--- config.mk ---
export PLATFORM = ihp-sg13g2
export DESIGN_NAME = rc_pulse_train
export DESIGN_NICKNAME = d
export VERILOG_FILES = /design/src/rtl/rc_pulse_train.sv
export SDC_FILE = /design/constraint.sdc
export NUM_CORES = 1
export LEC_CHECK = 0
export ABC_CLOCK_PERIOD_IN_PS = 3600
export BUFFER_PORTS_ARGS = -buffer_cell sg13g2_buf_2
export CAP_MARGIN = 20
export CORE_MARGIN = 20
export CORE_UTILIZATION = 61
export CTS_CLUSTER_DIAMETER = 100
export DETAILED_ROUTE_END_ITERATION = 16
export HOLD_SLACK_MARGIN = 0.02
export PLACE_DENSITY = 0.91
export SLEW_MARGIN = 40
export SYNTH_ARGS = -nofsm -noshare
export SYNTH_HDL_FRONTEND = slang
export SYNTH_SLANG_ARGS = --single-unit
--- constraint.sdc ---
create_clock -name CLK -period 3.6 [get_ports CLK]
set_clock_uncertainty 0.15 [all_clocks]
set_input_delay 0.18 -clock CLK [delete_from_list [all_inputs] [get_ports CLK]]
set_output_delay 0.18 -clock CLK [all_outputs]
set_load 0.005 [all_outputs]
--- src/rtl/rc_pulse_train.sv ---
// Serial R/C servo pulse-train generator: one pulse per channel each frame, slew-limited, ARM-gated.
// Outputs registered one cycle behind the frame counter; free-running, no backpressure.
module rc_pulse_train #(
  parameter int N_CH        = 2,
  parameter int MAG_W       = 3,
  parameter int FRAME_CYC   = 1200000,
  parameter int NEUTRAL_CYC = 150000,
  parameter int STEP_CYC    = 3125,
  parameter int GAP_CYC     = 120000,
  parameter int SLEW_CYC    = 0,
  localparam int CW         = (N_CH > 1) ? $clog2(N_CH) : 1
) (
  input  logic                      CLK,
  input  logic                      RST_N,
  input  logic                      ARM,
  input  logic [N_CH*(MAG_W+2)-1:0] CMD,
  output logic                      PWM,
  output logic                      FRAME_STB,
  output logic                      PULSE_ACT,
  output logic [CW-1:0]             CH_IDX
);

  localparam int CMD_W = MAG_W + 2;
  localparam int CNT_W = $clog2(FRAME_CYC);
  localparam int WW    = $clog2(FRAME_CYC + 1);

  localparam logic [CNT_W-1:0] CNT_LAST  = CNT_W'(FRAME_CYC - 1);
  localparam logic [WW-1:0]    NEUTRAL_W = WW'(NEUTRAL_CYC);
  localparam logic [WW-1:0]    STEP_W    = WW'(STEP_CYC);
  localparam logic [WW-1:0]    GAP_W     = WW'(GAP_CYC);
  localparam logic [WW-1:0]    SLEW_W    = WW'(SLEW_CYC);
  localparam logic [CW-1:0]    LAST_CH   = CW'(N_CH - 1);

  typedef enum logic [1:0] {IDLE, PULSE, GAP} state_t;

  state_t           state_q, state_d;
  logic [WW-1:0]    timer_q, timer_d;
  logic [CW-1:0]    ch_q, ch_d, ch_inc;
  logic             pend_q, pend_d;
  logic             pwm_q, pwm_d;
  logic             stb_q;
  logic [CNT_W-1:0] cnt_q;
  logic [WW-1:0]    applied_q [N_CH];

  function automatic logic [WW-1:0] decode_width(input logic [CMD_W-1:0] c);
    logic [WW-1:0] delta;
    delta = STEP_W * (WW'(c[CMD_W-1:2]) + WW'(1));
    case (c[1:0])
      2'b00:   decode_width = NEUTRAL_W + delta;
      2'b10:   decode_width = NEUTRAL_W - delta;
      default: decode_width = NEUTRAL_W;
    endcase
  endfunction

  // Move at most SLEW_W toward the target; a zero slew limit means jump straight there.
  function automatic logic [WW-1:0] slew_toward(input logic [WW-1:0] cur,
                                                input logic [WW-1:0] tgt);
    logic [WW-1:0] diff;
    if (SLEW_CYC == 0) begin
      slew_toward = tgt;
    end else if (tgt >= cur) begin
      diff        = tgt - cur;
      slew_toward = (diff > SLEW_W) ? cur + SLEW_W : tgt;
    end else begin
      diff        = cur - tgt;
      slew_toward = (diff > SLEW_W) ? cur - SLEW_W : tgt;
    end
  endfunction

  always_ff @(posedge CLK or negedge RST_N) begin
    if (!RST_N) begin
      cnt_q <= '0;
    end else if (cnt_q == CNT_LAST) begin
      cnt_q <= '0;
    end else begin
      cnt_q <= cnt_q + CNT_W'(1);
    end
  end

  // Commands are only looked at on the last cycle of a frame, so a frame never changes mid-flight.
  always_ff @(posedge CLK or negedge RST_N) begin
    if (!RST_N) begin
      for (int i = 0; i < N_CH; i++) applied_q[i] <= NEUTRAL_W;
    end else if (cnt_q == CNT_LAST) begin
      for (int i = 0; i < N_CH; i++) begin
        applied_q[i] <= ARM ? slew_toward(applied_q[i], decode_width(CMD[i*CMD_W +: CMD_W]))
                            : NEUTRAL_W;
      end
    end
  end

  always_comb begin
    state_d = state_q;
    timer_d = timer_q;
    ch_d    = ch_q;
    pend_d  = pend_q;
    pwm_d   = 1'b0;
    ch_inc  = ch_q + CW'(1);
    if (cnt_q == '0) begin
      // A wrap that catches the sequence mid-flight idles one cycle, then restarts at ch0.
      if (state_q != IDLE) begin
        state_d = IDLE;
        pend_d  = 1'b1;
      end else begin
        state_d = PULSE;
        ch_d    = '0;
        timer_d = applied_q[0] - WW'(1);
        pwm_d   = 1'b1;
      end
    end else begin
      case (state_q)
        IDLE: begin
          if (pend_q) begin
            state_d = PULSE;
            ch_d    = '0;
            timer_d = applied_q[0] - WW'(1);
            pwm_d   = 1'b1;
            pend_d  = 1'b0;
          end
        end
        PULSE: begin
          if (timer_q == '0) begin
            if (ch_q < LAST_CH) begin
              state_d = GAP;
              timer_d = GAP_W - WW'(1);
            end else begin
              state_d = IDLE;
            end
          end else begin
            timer_d = timer_q - WW'(1);
            pwm_d   = 1'b1;
          end
        end
        GAP: begin
          if (timer_q == '0) begin
            state_d = PULSE;
            ch_d    = ch_inc;
            timer_d = applied_q[ch_inc] - WW'(1);
            pwm_d   = 1'b1;
          end else begin
            timer_d = timer_q - WW'(1);
          end
        end
        default: state_d = IDLE;
      endcase
    end
  end

  always_ff @(posedge CLK or negedge RST_N) begin
    if (!RST_N) begin
      state_q <= IDLE;
      timer_q <= '0;
      ch_q    <= '0;
      pend_q  <= 1'b0;
      pwm_q   <= 1'b0;
      stb_q   <= 1'b0;
    end else begin
      state_q <= state_d;
      timer_q <= timer_d;
      ch_q    <= ch_d;
      pend_q  <= pend_d;
      pwm_q   <= pwm_d;
      stb_q   <= (cnt_q == '0);
    end
  end

  assign PWM       = pwm_q;
  assign PULSE_ACT = pwm_q;
  assign FRAME_STB = stb_q;
  assign CH_IDX    = ch_q;

endmodule
==> results of run 1 <==
[cell usage after synthesis, drive strengths merged]
cell     n  area (sq um)
nand2b  16           151
or3      2          27.2
nand3   23           209
a22oi   14           152
and3     2          25.4
a21o    34           432
a21oi   40           368
o21ai   62           562
nand2   47           348
and4     7           103
xor2    23           334
xnor2   37           537
inv     25           136
nor3    35           347
buf     53           590
nand4   18           196
mux2    15           276
dfrbpq  82          4020
nor4    18           250
and2    14           127
a221oi   9           131
nor2    44           319
nand3b   4          50.8
or4      1          14.5
nor2b   16           145
or2      8          72.6
[per-layer routing]
metal   wire length [um]  vias to the layer above  part of all wire, %  GRT usage [%]
Metal5                24                        -                 0.13              0
Metal4              1320                        4                  7.2          0.438
Metal3              7690                      265                   42           12.9
Metal2              9200                     2350                   50           24.0
Metal1                 -                     2430                    -              -
[cells by family (layout without fill, tap and decap cells)]
| family | after synthesis | after routing |
|---|---|---|
| AO/OA/AOI/OAI | 159 | 159 |
| XOR/XNOR | 60 | 60 |
| buffers and inverters | 78 | 130 |
| flip-flops | 82 | 82 |
| multiplexers | 15 | 15 |
| AND/OR/NAND/NOR | 255 | 255 |
[sequential cells by signal, indices dropped and copies added (netlist names)]
register / cells
pend_q: 1
timer_q: 21
CH_IDX: 1
applied_q: 34
PULSE_ACT: 1
FRAME_STB: 1
state_q: 2
cnt_q: 21
[final timing paths]
kind | slack [ns] | start | cells after the start | endpoint
worst max-delay path | 1.20 | cnt_q[0] | 7 | applied_q[9]
worst min register to register | 0.14 | timer_q[13] | 2 | timer_q[13]
worst max register to register | 1.20 | cnt_q[0] | 7 | applied_q[9]
min in group asynchronous | 0.30 | RST_N | 2 | timer_q[5]
max in group asynchronous | 2.01 | RST_N | 6 | applied_q[17]
worst min-delay path | 0.07 | CMD[2] | 5 | applied_q[27]
[worst reg2reg max path: stages (launching register included)]
cell                  delay, ns
sg13g2_dfrbpq_1            0.25
sg13g2_and4_1              0.25
sg13g2_nand4_1             0.37
sg13g2_nor2b_1             0.39
sg13g2_buf_1               0.25
sg13g2_nand3b_1            0.15
sg13g2_dlygate4sd3_1       0.43
sg13g2_o21ai_1             0.04
[power groups by stage]
stage	Sequential [mW]	Combinational [mW]	Clock, mW
2_1_floorplan	1.35	0.140	0
3_3_place_gp	1.37	0.170	0
3_5_place_dp	1.37	0.180	0
4_1_cts	1.36	0.187	0.605
5_1_grt	1.37	0.209	0.641
6_report	1.36	0.193	0.598
[cell type report]
cell class                      instances  area, sq um
Timing Repair Buffer                   74          666
Clock inverter                         14         76.2
Multi-Input combinational cell        489         5180
Sequential cell                        82         4020
Clock buffer                           17          392
Fill cell                             753         5400
Inverter                               25          136
[timing repair]
| item | 4_1_cts | 5_1_grt |
|---|---|---|
| hold buffers | 11 | 0 |
| setup buffers | 0 | 0 |
| endpoints found under the hold margin | 17 | 0 |
==> out/metrics.json, run 1 <==
{
  "synthSimpleGateAreaFrac_pct": 24.1,
  "antenna_violating_nets_post_route": 0,
  "final_cell_mix": "82 x sg13g2_dfrbpq_1, 62 x sg13g2_o21ai_1, 47 x sg13g2_buf_1",
  "power_mw": 2.15,
  "later_pin_clock_latency_in_the_skew_report_ns": 0.34,
  "synthMuxAreaShare_pct": 2.78,
  "cts_resized": 0,
  "dpl-instance-area_sq_um": 9820,
  "highest_attainable_clock_frequency_mhz": 417,
  "antennaDiodeCount": 0,
  "final_setup_margin_ns": 1.20,
  "floorplan.io_pins": 17,
  "numCtsBuffers": 17,
  "globalplace.congestion": 0.499,
  "hold_slack_ns": 0.0723,
  "synth.lib_cells_used.distinct": 38,
  "taps": 0,
  "hold_class": "in2reg",
  "grt_pass1_vias": 4806,
  "timing.critical_path.buf_inv": 2,
  "dpl.cell_count": 659,
  "cts.root.buffer_cell": "sg13g2_buf_4",
  "crit_type": "reg2reg",
  "final_nets": 702,
  "route.detailed.wl_per_inst_um": 26.0,
  "hold_viol_final": 0,
  "synth_compound_area_share_pct": 16.6,
  "detailed_place_hpwl_mm": 13.6,
  "coreArea_sq_um": 15900,
  "global_route.usage.total_pct": 8.97,
  "finalNonFillerCells": 701,
  "drt_first_pass_iters": 5,
  "worstSetupStartpointType": "flip-flop",
  "port_buffers": 16,
  "tritoncts_clock_tree": "done",
  "die_outline_area_sq_um": 28100,
  "rows": 33,
  "clk_transition_reported_paths_ns": 0.04,
  "drt_wl_total_mm": 18.2,
  "route.vias.total": 5049,
  "peakVddDrop_mv": 3.10,
  "min_period_over_period_pct": 66.7,
  "remaining_drc_errors": 0,
  "p_clk_share_pct": 27.8,
  "final_design_area_no_fill_sq_um": 10500,
  "grt_first_pass_wirelength_mm": 30.0,
  "drt-vias-per-instance": 7.20,
  "critical_path.max_stage_delay_ns": 0.43,
  "ctsLongestPathBuffers": 2,
  "worst-slew-pin-transition_ns": 0.379,
  "critPathSlowestCell": "sg13g2_dlygate4sd3_1",
  "pwr_density_cell_nw_per_um2": 205,
  "synth-seq-cells": 82,
  "period_minus_slack_ns": 2.40,
  "layout.cells.most_common": "sg13g2_dfrbpq_1",
  "power.sequential.fraction_pct": 63.2,
  "grt_max_degree": 17,
  "timing.setup.tns_ns": 0,
  "cap_violations": 0,
  "synth_comb_area_leader": "simple AND/OR/NAND/NOR gates",
  "power.internal_mw": 1.74,
  "syn_area_per_cell_sq_um": 15.3,
  "synth_sequential_area_ratio_pct": 40.5,
  "yosysWarnings": 1,
  "grt_setup_unrepaired": "false",
  "slew_headroom_pct": 84.9,
  "postSynthNetCount": 662,
  "initial_utilization_pct": 62.5,
  "global_route.overflow_total": 0,
  "die-width_um": 168,
  "layout.core_utilization_pct": 66.0,
  "finalSetupViolCount": 0,
  "clock-sinks": 82,
  "timing.critical_path.max_delay_family": "simple AND/OR/NAND/NOR gates",
  "antenna_found_initial": 0,
  "area_delta_synth_final_pct": 5.49,
  "pwr-share-comb_pct": 9.0,
  "netlist_area_sq_um": 9920,
  "cp_max_fo": 8,
  "synthXorXnorAreaFrac_pct": 8.78,
  "netlist_instances": 649,
  "sw_power_uw": 406,
  "drive_gt1_share_pct": 7.13,
  "report.final.slew_viol_count": 0,
  "worstPathArrival_ns": 2.46,
  "preCtsSetupSlack_ns": 1.47,
  "die_h_um": 168,
  "status": "finished with violations",
  "detail_route.iter0.violations": 292,
  "clock_tree.htree_level_count": 4,
  "cp_cell_sequence": "and4_1, nand4_1, nor2b_1, buf_1, nand3b_1, dlygate4sd3_1, o21ai_1",
  "violations": "fanout limit",
  "drv_fanout": 1,
  "critPathRequiredTime_ns": 3.66,
  "setup.worst_path.end_class": "flip-flop",
  "switching_share_of_total_power_pct": 18.9,
  "cellLeakagePower_nw": 401
}
Power figures use the tool's default switching activity.
==> run 2: changes to the inputs <==
- ABC_CLOCK_PERIOD_IN_PS: 3600 -> 2000
- CORE_UTILIZATION: 61 -> 57
- PLACE_DENSITY: 0.91 -> 0.9
- clock period: 3.6 -> 2 ns (I/O delays scaled with it)
==> run 2 against run 1 <==
Against the previous run: the flow still finishes with violations (fanout limit); via count rose by 0.22%; wire length rose by 2.9%; hold slack improved by 0.067 ns; first-iteration DRC count rose by 45%; maximum frequency rose by 24%; design area rose by 2.4%; non-clock buffer count rose by 20; largest power group unchanged; highest routed layer unchanged.
==> out/metrics.json, run 2 (same netlist as run 1, synthesis figures left out) <==
{
  "cap_violations": {"value": 0, "change": "unchanged"},
  "drive_gt1_share": {"value": 8.74, "unit": "%", "change": "was 7.13%"},
  "drt_wl_total": {"value": 18.8, "unit": "mm", "change": "was 18.2 mm"},
  "antenna_found_initial": {"value": 0, "change": "unchanged"},
  "min_period_over_period": {"value": 96.7, "unit": "%", "change": "was 66.7%"},
  "later_pin_clock_latency_in_the_skew_report": {"value": 0.34, "unit": "ns", "change": "about the same"},
  "drv_fanout": {"value": 1, "change": "unchanged"},
  "peakVddDrop": {"value": 3.23, "unit": "mV", "change": "was 3.10 mV"},
  "register_with_the_highest_flop_count": {"value": "applied_q", "change": "unchanged"},
  "largest_reg_flops": {"value": 34, "change": "unchanged"},
  "hold_class": {"value": "reg2reg", "change": "was in2reg"},
  "drt-vias-per-instance": {"value": 7.02, "change": "was 7.20"},
  "antennaDiodeCount": {"value": 0, "change": "unchanged"},
  "switching_share_of_total_power": {"value": 18.7, "unit": "%", "change": "was 18.9%"},
  "timing.setup.tns": {"value": 0, "unit": "ns", "change": "unchanged"},
  "setup.worst_path.start": {"value": "CH_IDX", "change": "was cnt_q[0]"},
  "numCtsBuffers": {"value": 17, "change": "unchanged"},
  "reg_top3": {"value": "applied_q (34), cnt_q (21), timer_q (21)", "change": "unchanged"},
  "drt_first_pass_iters": {"value": 4, "change": "was 5"},
  "grt_setup_unrepaired": {"value": "false", "change": "unchanged"},
  "grt_max_degree": {"value": 17, "change": "unchanged"},
  "cp_max_fo": {"value": 8, "change": "unchanged"},
  "route.top_layer_used": {"value": "Metal5", "change": "unchanged"},
  "slew_headroom": {"value": 86.7, "unit": "%", "change": "was 84.9%"},
  "worstSetupStartpointType": {"value": "flip-flop", "change": "unchanged"},
  "clk_transition_reported_paths": {"value": 0.03, "unit": "ns", "change": "was 0.04 ns"},
  "sw_power": {"value": 724, "unit": "uW", "change": "was 406 uW"},
  "final_cell_mix": {"value": "82 x sg13g2_dfrbpq_1, 62 x sg13g2_o21ai_1, 53 x sg13g2_buf_1", "change": "was 82 x sg13g2_dfrbpq_1, 62 x sg13g2_o21ai_1, 47 x sg13g2_buf_1"},
  "metal4_length": {"value": 1.51, "unit": "mm", "change": "was 1.32 mm"},
  "crit_type": {"value": "reg2reg", "change": "unchanged"},
  "ctsLongestPathBuffers": {"value": 2, "change": "unchanged"},
  "wl_metal3": {"value": 7.76, "unit": "mm", "change": "was 7.69 mm"},
  "metal2Wirelength": {"value": 9.46, "unit": "mm", "change": "was 9.20 mm"},
  "highest_attainable_clock_frequency": {"value": 517, "unit": "MHz", "change": "was 417 MHz"},
  "layout.cells.most_common": {"value": "sg13g2_dfrbpq_1", "change": "unchanged"},
  "detailed_place_hpwl": {"value": 13.8, "unit": "mm", "change": "was 13.6 mm"},
  "period_minus_slack": {"value": 1.93, "unit": "ns", "change": "was 2.40 ns"},
  "rows": {"value": 34, "change": "was 33"},
  "die-width": {"value": 172, "unit": "um", "change": "was 168 um"},
  "port_buffers": {"value": 16, "change": "unchanged"},
  "clock_tree.htree_level_count": {"value": 4, "change": "unchanged"},
  "floorplan.io_pins": {"value": 17, "change": "unchanged"},
  "startpoint_of_the_most_critical_hold_path": {"value": "timer_q[13]", "change": "was CMD[2]"},
  "pwr-share-comb": {"value": 9.1, "unit": "%", "change": "was 9.0%"},
  "route.detailed.wl_per_inst": {"value": 26.0, "unit": "um", "change": "about the same"},
  "final_nets": {"value": 722, "change": "was 702"},
  "status": {"value": "finished with violations", "change": "unchanged"},
  "die_h": {"value": 172, "unit": "um", "change": "was 168 um"},
  "tritoncts_clock_tree": {"value": "done", "change": "unchanged"},
  "critPathRequiredTime": {"value": 2.06, "unit": "ns", "change": "was 3.66 ns"},
  "r2r_start": {"value": "CH_IDX", "change": "was cnt_q[0]"},
  "report.final.slew_viol_count": {"value": 0, "change": "unchanged"},
  "pwr_density_cell": {"value": 361, "unit": "nW/um^2", "change": "was 205 nW/um^2"},
  "setup.worst_path.end_class": {"value": "flip-flop", "change": "unchanged"},
  "remaining_drc_errors": {"value": 0, "change": "unchanged"},
  "clock-sinks": {"value": 82, "change": "unchanged"},
  "taps": {"value": 0, "change": "unchanged"},
  "finalSetupViolCount": {"value": 0, "change": "unchanged"},
  "route.vias.total": {"value": 5060, "change": "was 5049"},
  "cellLeakagePower": {"value": 454, "unit": "nW", "change": "was 401 nW"},
  "global_route.overflow_total": {"value": 0, "change": "unchanged"},
  "detail_route.iter0.violations": {"value": 423, "change": "was 292"},
  "p_clk_share": {"value": 27.7, "unit": "%", "change": "was 27.8%"},
  "antenna_violating_nets_post_route": {"value": 0, "change": "unchanged"},
  "area_delta_synth_final": {"value": 8.01, "unit": "%", "change": "was 5.49%"},
  "violations": {"value": "fanout limit", "change": "unchanged"},
  "power.internal": {"value": 3.14, "unit": "mW", "change": "was 1.74 mW"},
  "coreArea": {"value": 16900, "unit": "sq um", "change": "was 15900 sq um"},
  "global_route.usage.total": {"value": 8.79, "unit": "%", "change": "was 8.97%"},
  "initial_utilization": {"value": 58.7, "unit": "%", "change": "was 62.5%"},
  "hold_viol_final": {"value": 0, "change": "unchanged"},
  "worstPathArrival": {"value": 2.00, "unit": "ns", "change": "was 2.46 ns"},
  "grt_pass1_vias": {"value": 4860, "change": "was 4806"},
  "globalplace.congestion": {"value": 0.508, "change": "was 0.499"},
  "layout.core_utilization": {"value": 63.4, "unit": "%", "change": "was 66.0%"},
  "grt_first_pass_wirelength": {"value": 29.9, "unit": "mm", "change": "was 30.0 mm"},
  "die_outline_area": {"value": 29600, "unit": "sq um", "change": "was 28100 sq um"},
  "worst-slew-pin-transition": {"value": 0.332, "unit": "ns", "change": "was 0.379 ns"},
  "cts.root.buffer_cell": {"value": "sg13g2_buf_4", "change": "unchanged"},
  "power.sequential.fraction": {"value": 63.2, "unit": "%", "change": "about the same"}
}
[run 2: cell count changes in the layout (fill, tap and decap cells not counted)]
cell	before	now
sg13g2_buf_1	47	53
sg13g2_buf_2	16	23
sg13g2_buf_4	1	3
sg13g2_buf_8	16	17
sg13g2_dlygate4sd3_1	11	15
sg13g2_nor3_1	31	29
sg13g2_nor3_2	4	6
sg13g2_nor4_1	13	12
sg13g2_nor4_2	5	6
[run 2: path summary, 6_finish.rpt]
check,to,slack [ns],cells after the start
max in group asynchronous,applied_q[37],0.98,4
min,timer_q[13],0.14,2
max reg2reg,timer_q[9],0.07,9
min in group asynchronous,timer_q[1],0.36,3
min reg2reg,timer_q[13],0.14,2
max,timer_q[9],0.07,9
[run 2: final cells by class]
class                           count  area [sq um]
Fill cell                         820          6190
Multi-Input combinational cell    489          5200
Sequential cell                    82          4020
Timing Repair Buffer               94           891
Clock buffer                       17           392
Inverter                           25           136
Clock inverter                     14          76.2
[run 2: per-layer routing]
metal   global-route usage, %  vias up
Metal1                      -     2465
Metal4                  0.782        6
Metal2                   22.8     2343
Metal3                   12.8      246
Metal5                      0        -
[run 2: per-stage QoR]
step | worst slack, ns | cells | cell area (sq um) | power, mW | hold slack, ns
after global routing | 0.00751 | 721 | 10700 | 3.99 | 0.162
after global placement | 0.195 | 671 | 9940 | 2.76 | 0.126
after CTS | 0.110 | 717 | 10700 | 3.87 | 0.140
after detailed placement | 0.127 | 671 | 9940 | 2.79 | 0.130
final | 0.0662 | 721 | 10700 | 3.87 | 0.139
after floorplan | 0.395 | 649 | 9920 | 2.69 | 0.0470
[run 2: critical path, cell delays in order, from the launching register on]
cell             delay [ns]
sg13g2_dfrbpq_1        0.32
sg13g2_buf_4           0.19
sg13g2_buf_2           0.13
sg13g2_nand4_1         0.15
sg13g2_o21ai_1         0.12
sg13g2_nand4_1         0.20
sg13g2_xnor2_1         0.14
sg13g2_mux2_1          0.13
sg13g2_a221oi_1        0.20
sg13g2_o21ai_1         0.10
[run 2: power by group through the flow]
stage	clock (mW)	combinational [mW]	sequential, mW
6_report	1.07	0.352	2.44
5_1_grt	1.15	0.383	2.46
4_1_cts	1.09	0.341	2.44
3_5_place_dp	0	0.322	2.47
3_3_place_gp	0	0.305	2.46
2_1_floorplan	0	0.251	2.43
[run 2: timing repair]
action	4_1_cts	5_1_grt
hold endpoints to repair	30	0
setup buffers	0	4
hold buffers	15	0
setup endpoints to repair	0	12
gates resized for setup	0	3
==> run 3: changes to the inputs <==
- PLACE_DENSITY: 0.9 -> 0.79
==> run 3 against run 2 <==
Against the previous run: the run still ends with fanout limit unresolved; first-iteration DRC count shrank 42%; setup slack improved by 0.051 ns; die area unchanged; via count decreased by 1.5%; design area grew 0.51%; sequential cell count did not move; register-to-register slack gained 0.05 ns; wire length decreased by 4.7%; combinational power barely moved; sequential share of layout area fell by 0.19 points; maximum frequency rose by 2.7%.
==> out/metrics.json, run 3 (same netlist as run 1, synthesis figures left out) <==
{
  "globalplace.congestion": {"value": 0.496, "change": "was 0.508"},
  "die_outline_area": {"value": 29600, "unit": "sq um", "change": "unchanged"},
  "grt_pass1_vias": {"value": 4818, "change": "was 4860"},
  "coreArea": {"value": 16900, "unit": "sq um", "change": "unchanged"},
  "critPathRequiredTime": {"value": 2.06, "unit": "ns", "change": "about the same"},
  "switching_share_of_total_power": {"value": 18.9, "unit": "%", "change": "was 18.7%"},
  "reg2reg_setup_slack": {"value": 0.12, "unit": "ns", "change": "was 0.07 ns"},
  "setup.worst_path.end_class": {"value": "flip-flop", "change": "unchanged"},
  "grt_max_degree": {"value": 17, "change": "unchanged"},
  "dpl-instance-area": {"value": 9950, "unit": "sq um", "change": "was 9940 sq um"},
  "global_route.usage.total": {"value": 8.44, "unit": "%", "change": "was 8.79%"},
  "crit_type": {"value": "reg2reg", "change": "unchanged"},
  "antennaDiodeCount": {"value": 0, "change": "unchanged"},
  "number_of_cells_on_the_worst_reg_to_reg_path": {"value": 9, "change": "unchanged"},
  "antenna_found_initial": {"value": 0, "change": "unchanged"},
  "area_delta_synth_final": {"value": 8.56, "unit": "%", "change": "was 8.01%"},
  "clk_transition_reported_paths": {"value": 0.04, "unit": "ns", "change": "was 0.03 ns"},
  "worstSetupStartpointType": {"value": "flip-flop", "change": "unchanged"},
  "ctsLongestPathBuffers": {"value": 2, "change": "unchanged"},
  "drt_first_pass_iters": {"value": 5, "change": "was 4"},
  "sw_power": {"value": 735, "unit": "uW", "change": "was 724 uW"},
  "later_pin_clock_latency_in_the_skew_report": {"value": 0.34, "unit": "ns", "change": "about the same"},
  "status": {"value": "finished with violations", "change": "unchanged"},
  "die-width": {"value": 172, "unit": "um", "change": "unchanged"},
  "layout.core_utilization": {"value": 63.7, "unit": "%", "change": "was 63.4%"},
  "numCtsBuffers": {"value": 17, "change": "unchanged"},
  "route.vias.total": {"value": 4985, "change": "was 5060"},
  "reg_top3": {"value": "applied_q (34), cnt_q (21), timer_q (21)", "change": "unchanged"},
  "power.sequential.fraction": {"value": 63.0, "unit": "%", "change": "was 63.2%"},
  "final_cell_mix": {"value": "82 x sg13g2_dfrbpq_1, 62 x sg13g2_o21ai_1, 55 x sg13g2_buf_1", "change": "was 82 x sg13g2_dfrbpq_1, 62 x sg13g2_o21ai_1, 53 x sg13g2_buf_1"},
  "timing.setup.tns": {"value": 0, "unit": "ns", "change": "unchanged"},
  "register_with_the_highest_flop_count": {"value": "applied_q", "change": "unchanged"},
  "setup.worst_path.start": {"value": "timer_q[14]", "change": "was CH_IDX"},
  "pwr-share-comb": {"value": 9.0, "unit": "%", "change": "was 9.1%"},
  "layout.cells.most_common": {"value": "sg13g2_dfrbpq_1", "change": "unchanged"},
  "power": {"value": 3.88, "unit": "mW", "change": "was 3.87 mW"},
  "rows": {"value": 34, "change": "unchanged"},
  "grt_first_pass_wirelength": {"value": 29.1, "unit": "mm", "change": "was 29.9 mm"},
  "pwr_density_cell": {"value": 361, "unit": "nW/um^2", "change": "about the same"},
  "drt_wl_total": {"value": 17.9, "unit": "mm", "change": "was 18.8 mm"},
  "largest_reg_flops": {"value": 34, "change": "unchanged"},
  "report.final.slew_viol_count": {"value": 0, "change": "unchanged"},
  "antenna_violating_nets_post_route": {"value": 0, "change": "unchanged"},
  "final_design_area_no_fill": {"value": 10800, "unit": "sq um", "change": "was 10700 sq um"},
  "critPathSlowestCell": {"value": "sg13g2_nor4_1", "change": "was sg13g2_dfrbpq_1"},
  "clock_tree.htree_level_count": {"value": 4, "change": "unchanged"},
  "peakVddDrop": {"value": 5.62, "unit": "mV", "change": "was 3.23 mV"},
  "drv_fanout": {"value": 1, "change": "unchanged"},
  "r2r_start": {"value": "timer_q[14]", "change": "was CH_IDX"},
  "violations": {"value": "fanout limit", "change": "unchanged"},
  "cap_violations": {"value": 0, "change": "unchanged"},
  "die_h": {"value": 172, "unit": "um", "change": "unchanged"},
  "global_route.overflow_total": {"value": 0, "change": "unchanged"},
  "min_period_over_period": {"value": 94.2, "unit": "%", "change": "was 96.7%"},
  "finalSetupViolCount": {"value": 0, "change": "unchanged"},
  "cp_cell_sequence": {"value": "or3_2, nor4_1, nand4_1, a22oi_1, buf_8, buf_1, a21oi_1, nand2b_1, o21ai_1", "change": "was buf_4, buf_2, nand4_1, o21ai_1, nand4_1, xnor2_1, mux2_1, a221oi_1, o21ai_1"},
  "cts.root.buffer_cell": {"value": "sg13g2_buf_4", "change": "unchanged"},
  "cellLeakagePower": {"value": 449, "unit": "nW", "change": "was 454 nW"},
  "filler_cell_count": {"value": 833, "change": "was 820"},
  "critical_path.max_stage_delay": {"value": 0.32, "unit": "ns", "change": "about the same"},
  "period_minus_slack": {"value": 1.88, "unit": "ns", "change": "was 1.93 ns"},
  "power.internal": {"value": 3.15, "unit": "mW", "change": "was 3.14 mW"},
  "worstPathArrival": {"value": 1.94, "unit": "ns", "change": "was 2.00 ns"},
  "crit_path_end": {"value": "timer_q[1]", "change": "was timer_q[9]"},
  "timing.rr.end": {"value": "timer_q[1]", "change": "was timer_q[9]"},
  "worst-slew-pin-transition": {"value": 0.366, "unit": "ns", "change": "was 0.332 ns"},
  "route.detailed.wl_per_inst": {"value": 24.7, "unit": "um", "change": "was 26.0 um"},
  "p_clk_share": {"value": 28.0, "unit": "%", "change": "was 27.7%"},
  "tritoncts_clock_tree": {"value": "done", "change": "unchanged"},
  "final_nets": {"value": 726, "change": "was 722"},
  "detail_route.iter0.violations": {"value": 246, "change": "was 423"},
  "detailed_place_hpwl": {"value": 13.5, "unit": "mm", "change": "was 13.8 mm"},
  "taps": {"value": 0, "change": "unchanged"},
  "drive_gt1_share": {"value": 8.55, "unit": "%", "change": "was 8.74%"},
  "floorplan.io_pins": {"value": 17, "change": "unchanged"},
  "drt-vias-per-instance": {"value": 6.88, "change": "was 7.02"},
  "hold_viol_final": {"value": 0, "change": "unchanged"},
  "cp_max_fo": {"value": 8, "change": "unchanged"},
  "grt_setup_unrepaired": {"value": "true", "change": "was false"},
  "remaining_drc_errors": {"value": 0, "change": "unchanged"},
  "port_buffers": {"value": 16, "change": "unchanged"},
  "initial_utilization": {"value": 58.7, "unit": "%", "change": "unchanged"},
  "slew_headroom": {"value": 85.4, "unit": "%", "change": "was 86.7%"},
  "hold_class": {"value": "reg2reg", "change": "unchanged"},
  "clock-sinks": {"value": 82, "change": "unchanged"},
  "highest_attainable_clock_frequency": {"value": 531, "unit": "MHz", "change": "was 517 MHz"}
}
-- run 3: cell count changes in the layout (fill, tap and decap cells not counted), sizes merged --
cell         previous run  this run
dlygate4sd3            15        18
buf                    96        97
-- run 3: cell type report --
type | instances | area (sq um) | area share [%]
sequential | 82 | 4020 | 37.3
timing repair buffer | 98 | 954 | 8.86
clock buffer | 17 | 392 | 3.64
inverter | 25 | 136 | 1.26
multi-input combinational | 489 | 5190 | 48.2
clock inverter | 14 | 76.2 | 0.708
-- run 3: worst min path at each step --
| stage | startpoint | end | cells after the start |
|---|---|---|---|
| 2_1_floorplan | RST_N | CH_IDX | 0 |
| 4_1_cts | timer_q[13] | timer_q[13] | 2 |
| 5_1_grt | timer_q[13] | timer_q[13] | 2 |
| 3_5_place_dp | timer_q[13] | timer_q[13] | 2 |
| 3_3_place_gp | cnt_q[19] | cnt_q[19] | 1 |
| 6_report | timer_q[13] | timer_q[13] | 2 |
-- run 3: power by group through the flow --
stage	Clock [mW]	Sequential [mW]	Combinational, mW
3_5_place_dp	0	2.47	0.322
4_1_cts	1.10	2.44	0.344
2_1_floorplan	0	2.43	0.251
5_1_grt	1.17	2.46	0.383
6_report	1.09	2.44	0.351
3_3_place_gp	0	2.46	0.311
-- run 3: critical path, delay by kind of cell (launching register included) --
kind	cells	cell delay (ns)
AND/OR/NAND/NOR	4	0.86
AO/OA/AOI/OAI	3	0.26
buffers and inverters	2	0.26
flip-flops	1	0.20
-- run 3: per-stage QoR --
| step | cells | hold slack [ns] | setup slack [ns] |
|---|---|---|---|
| global placement | 671 | 0.133 | 0.158 |
| finish | 725 | 0.143 | 0.117 |
| floorplan | 649 | 0.0470 | 0.395 |
| detailed placement | 671 | 0.135 | 0.102 |
| global route | 725 | 0.158 | 0.00120 |
| CTS | 720 | 0.144 | 0.0829 |
-- run 3: repair_timing --
action                     in CTS  in global routing
resized for setup               0                  3
setup buffers                   0                  5
setup endpoints to repair       0                 18
hold endpoints to repair       26                  0
hold buffers                   18                  0
-- run 3: metal layers --
metal   part of all wire, %  vias to the layer above  wire length (um)  GRT usage (%)
Metal1                    -                     2463                 -              -
Metal2                   49                     2315              8850           21.1
Metal3                   45                      202              8060           13.4
Metal4                  5.2                        5               931          0.109
Metal5                 0.20                        -                36              0
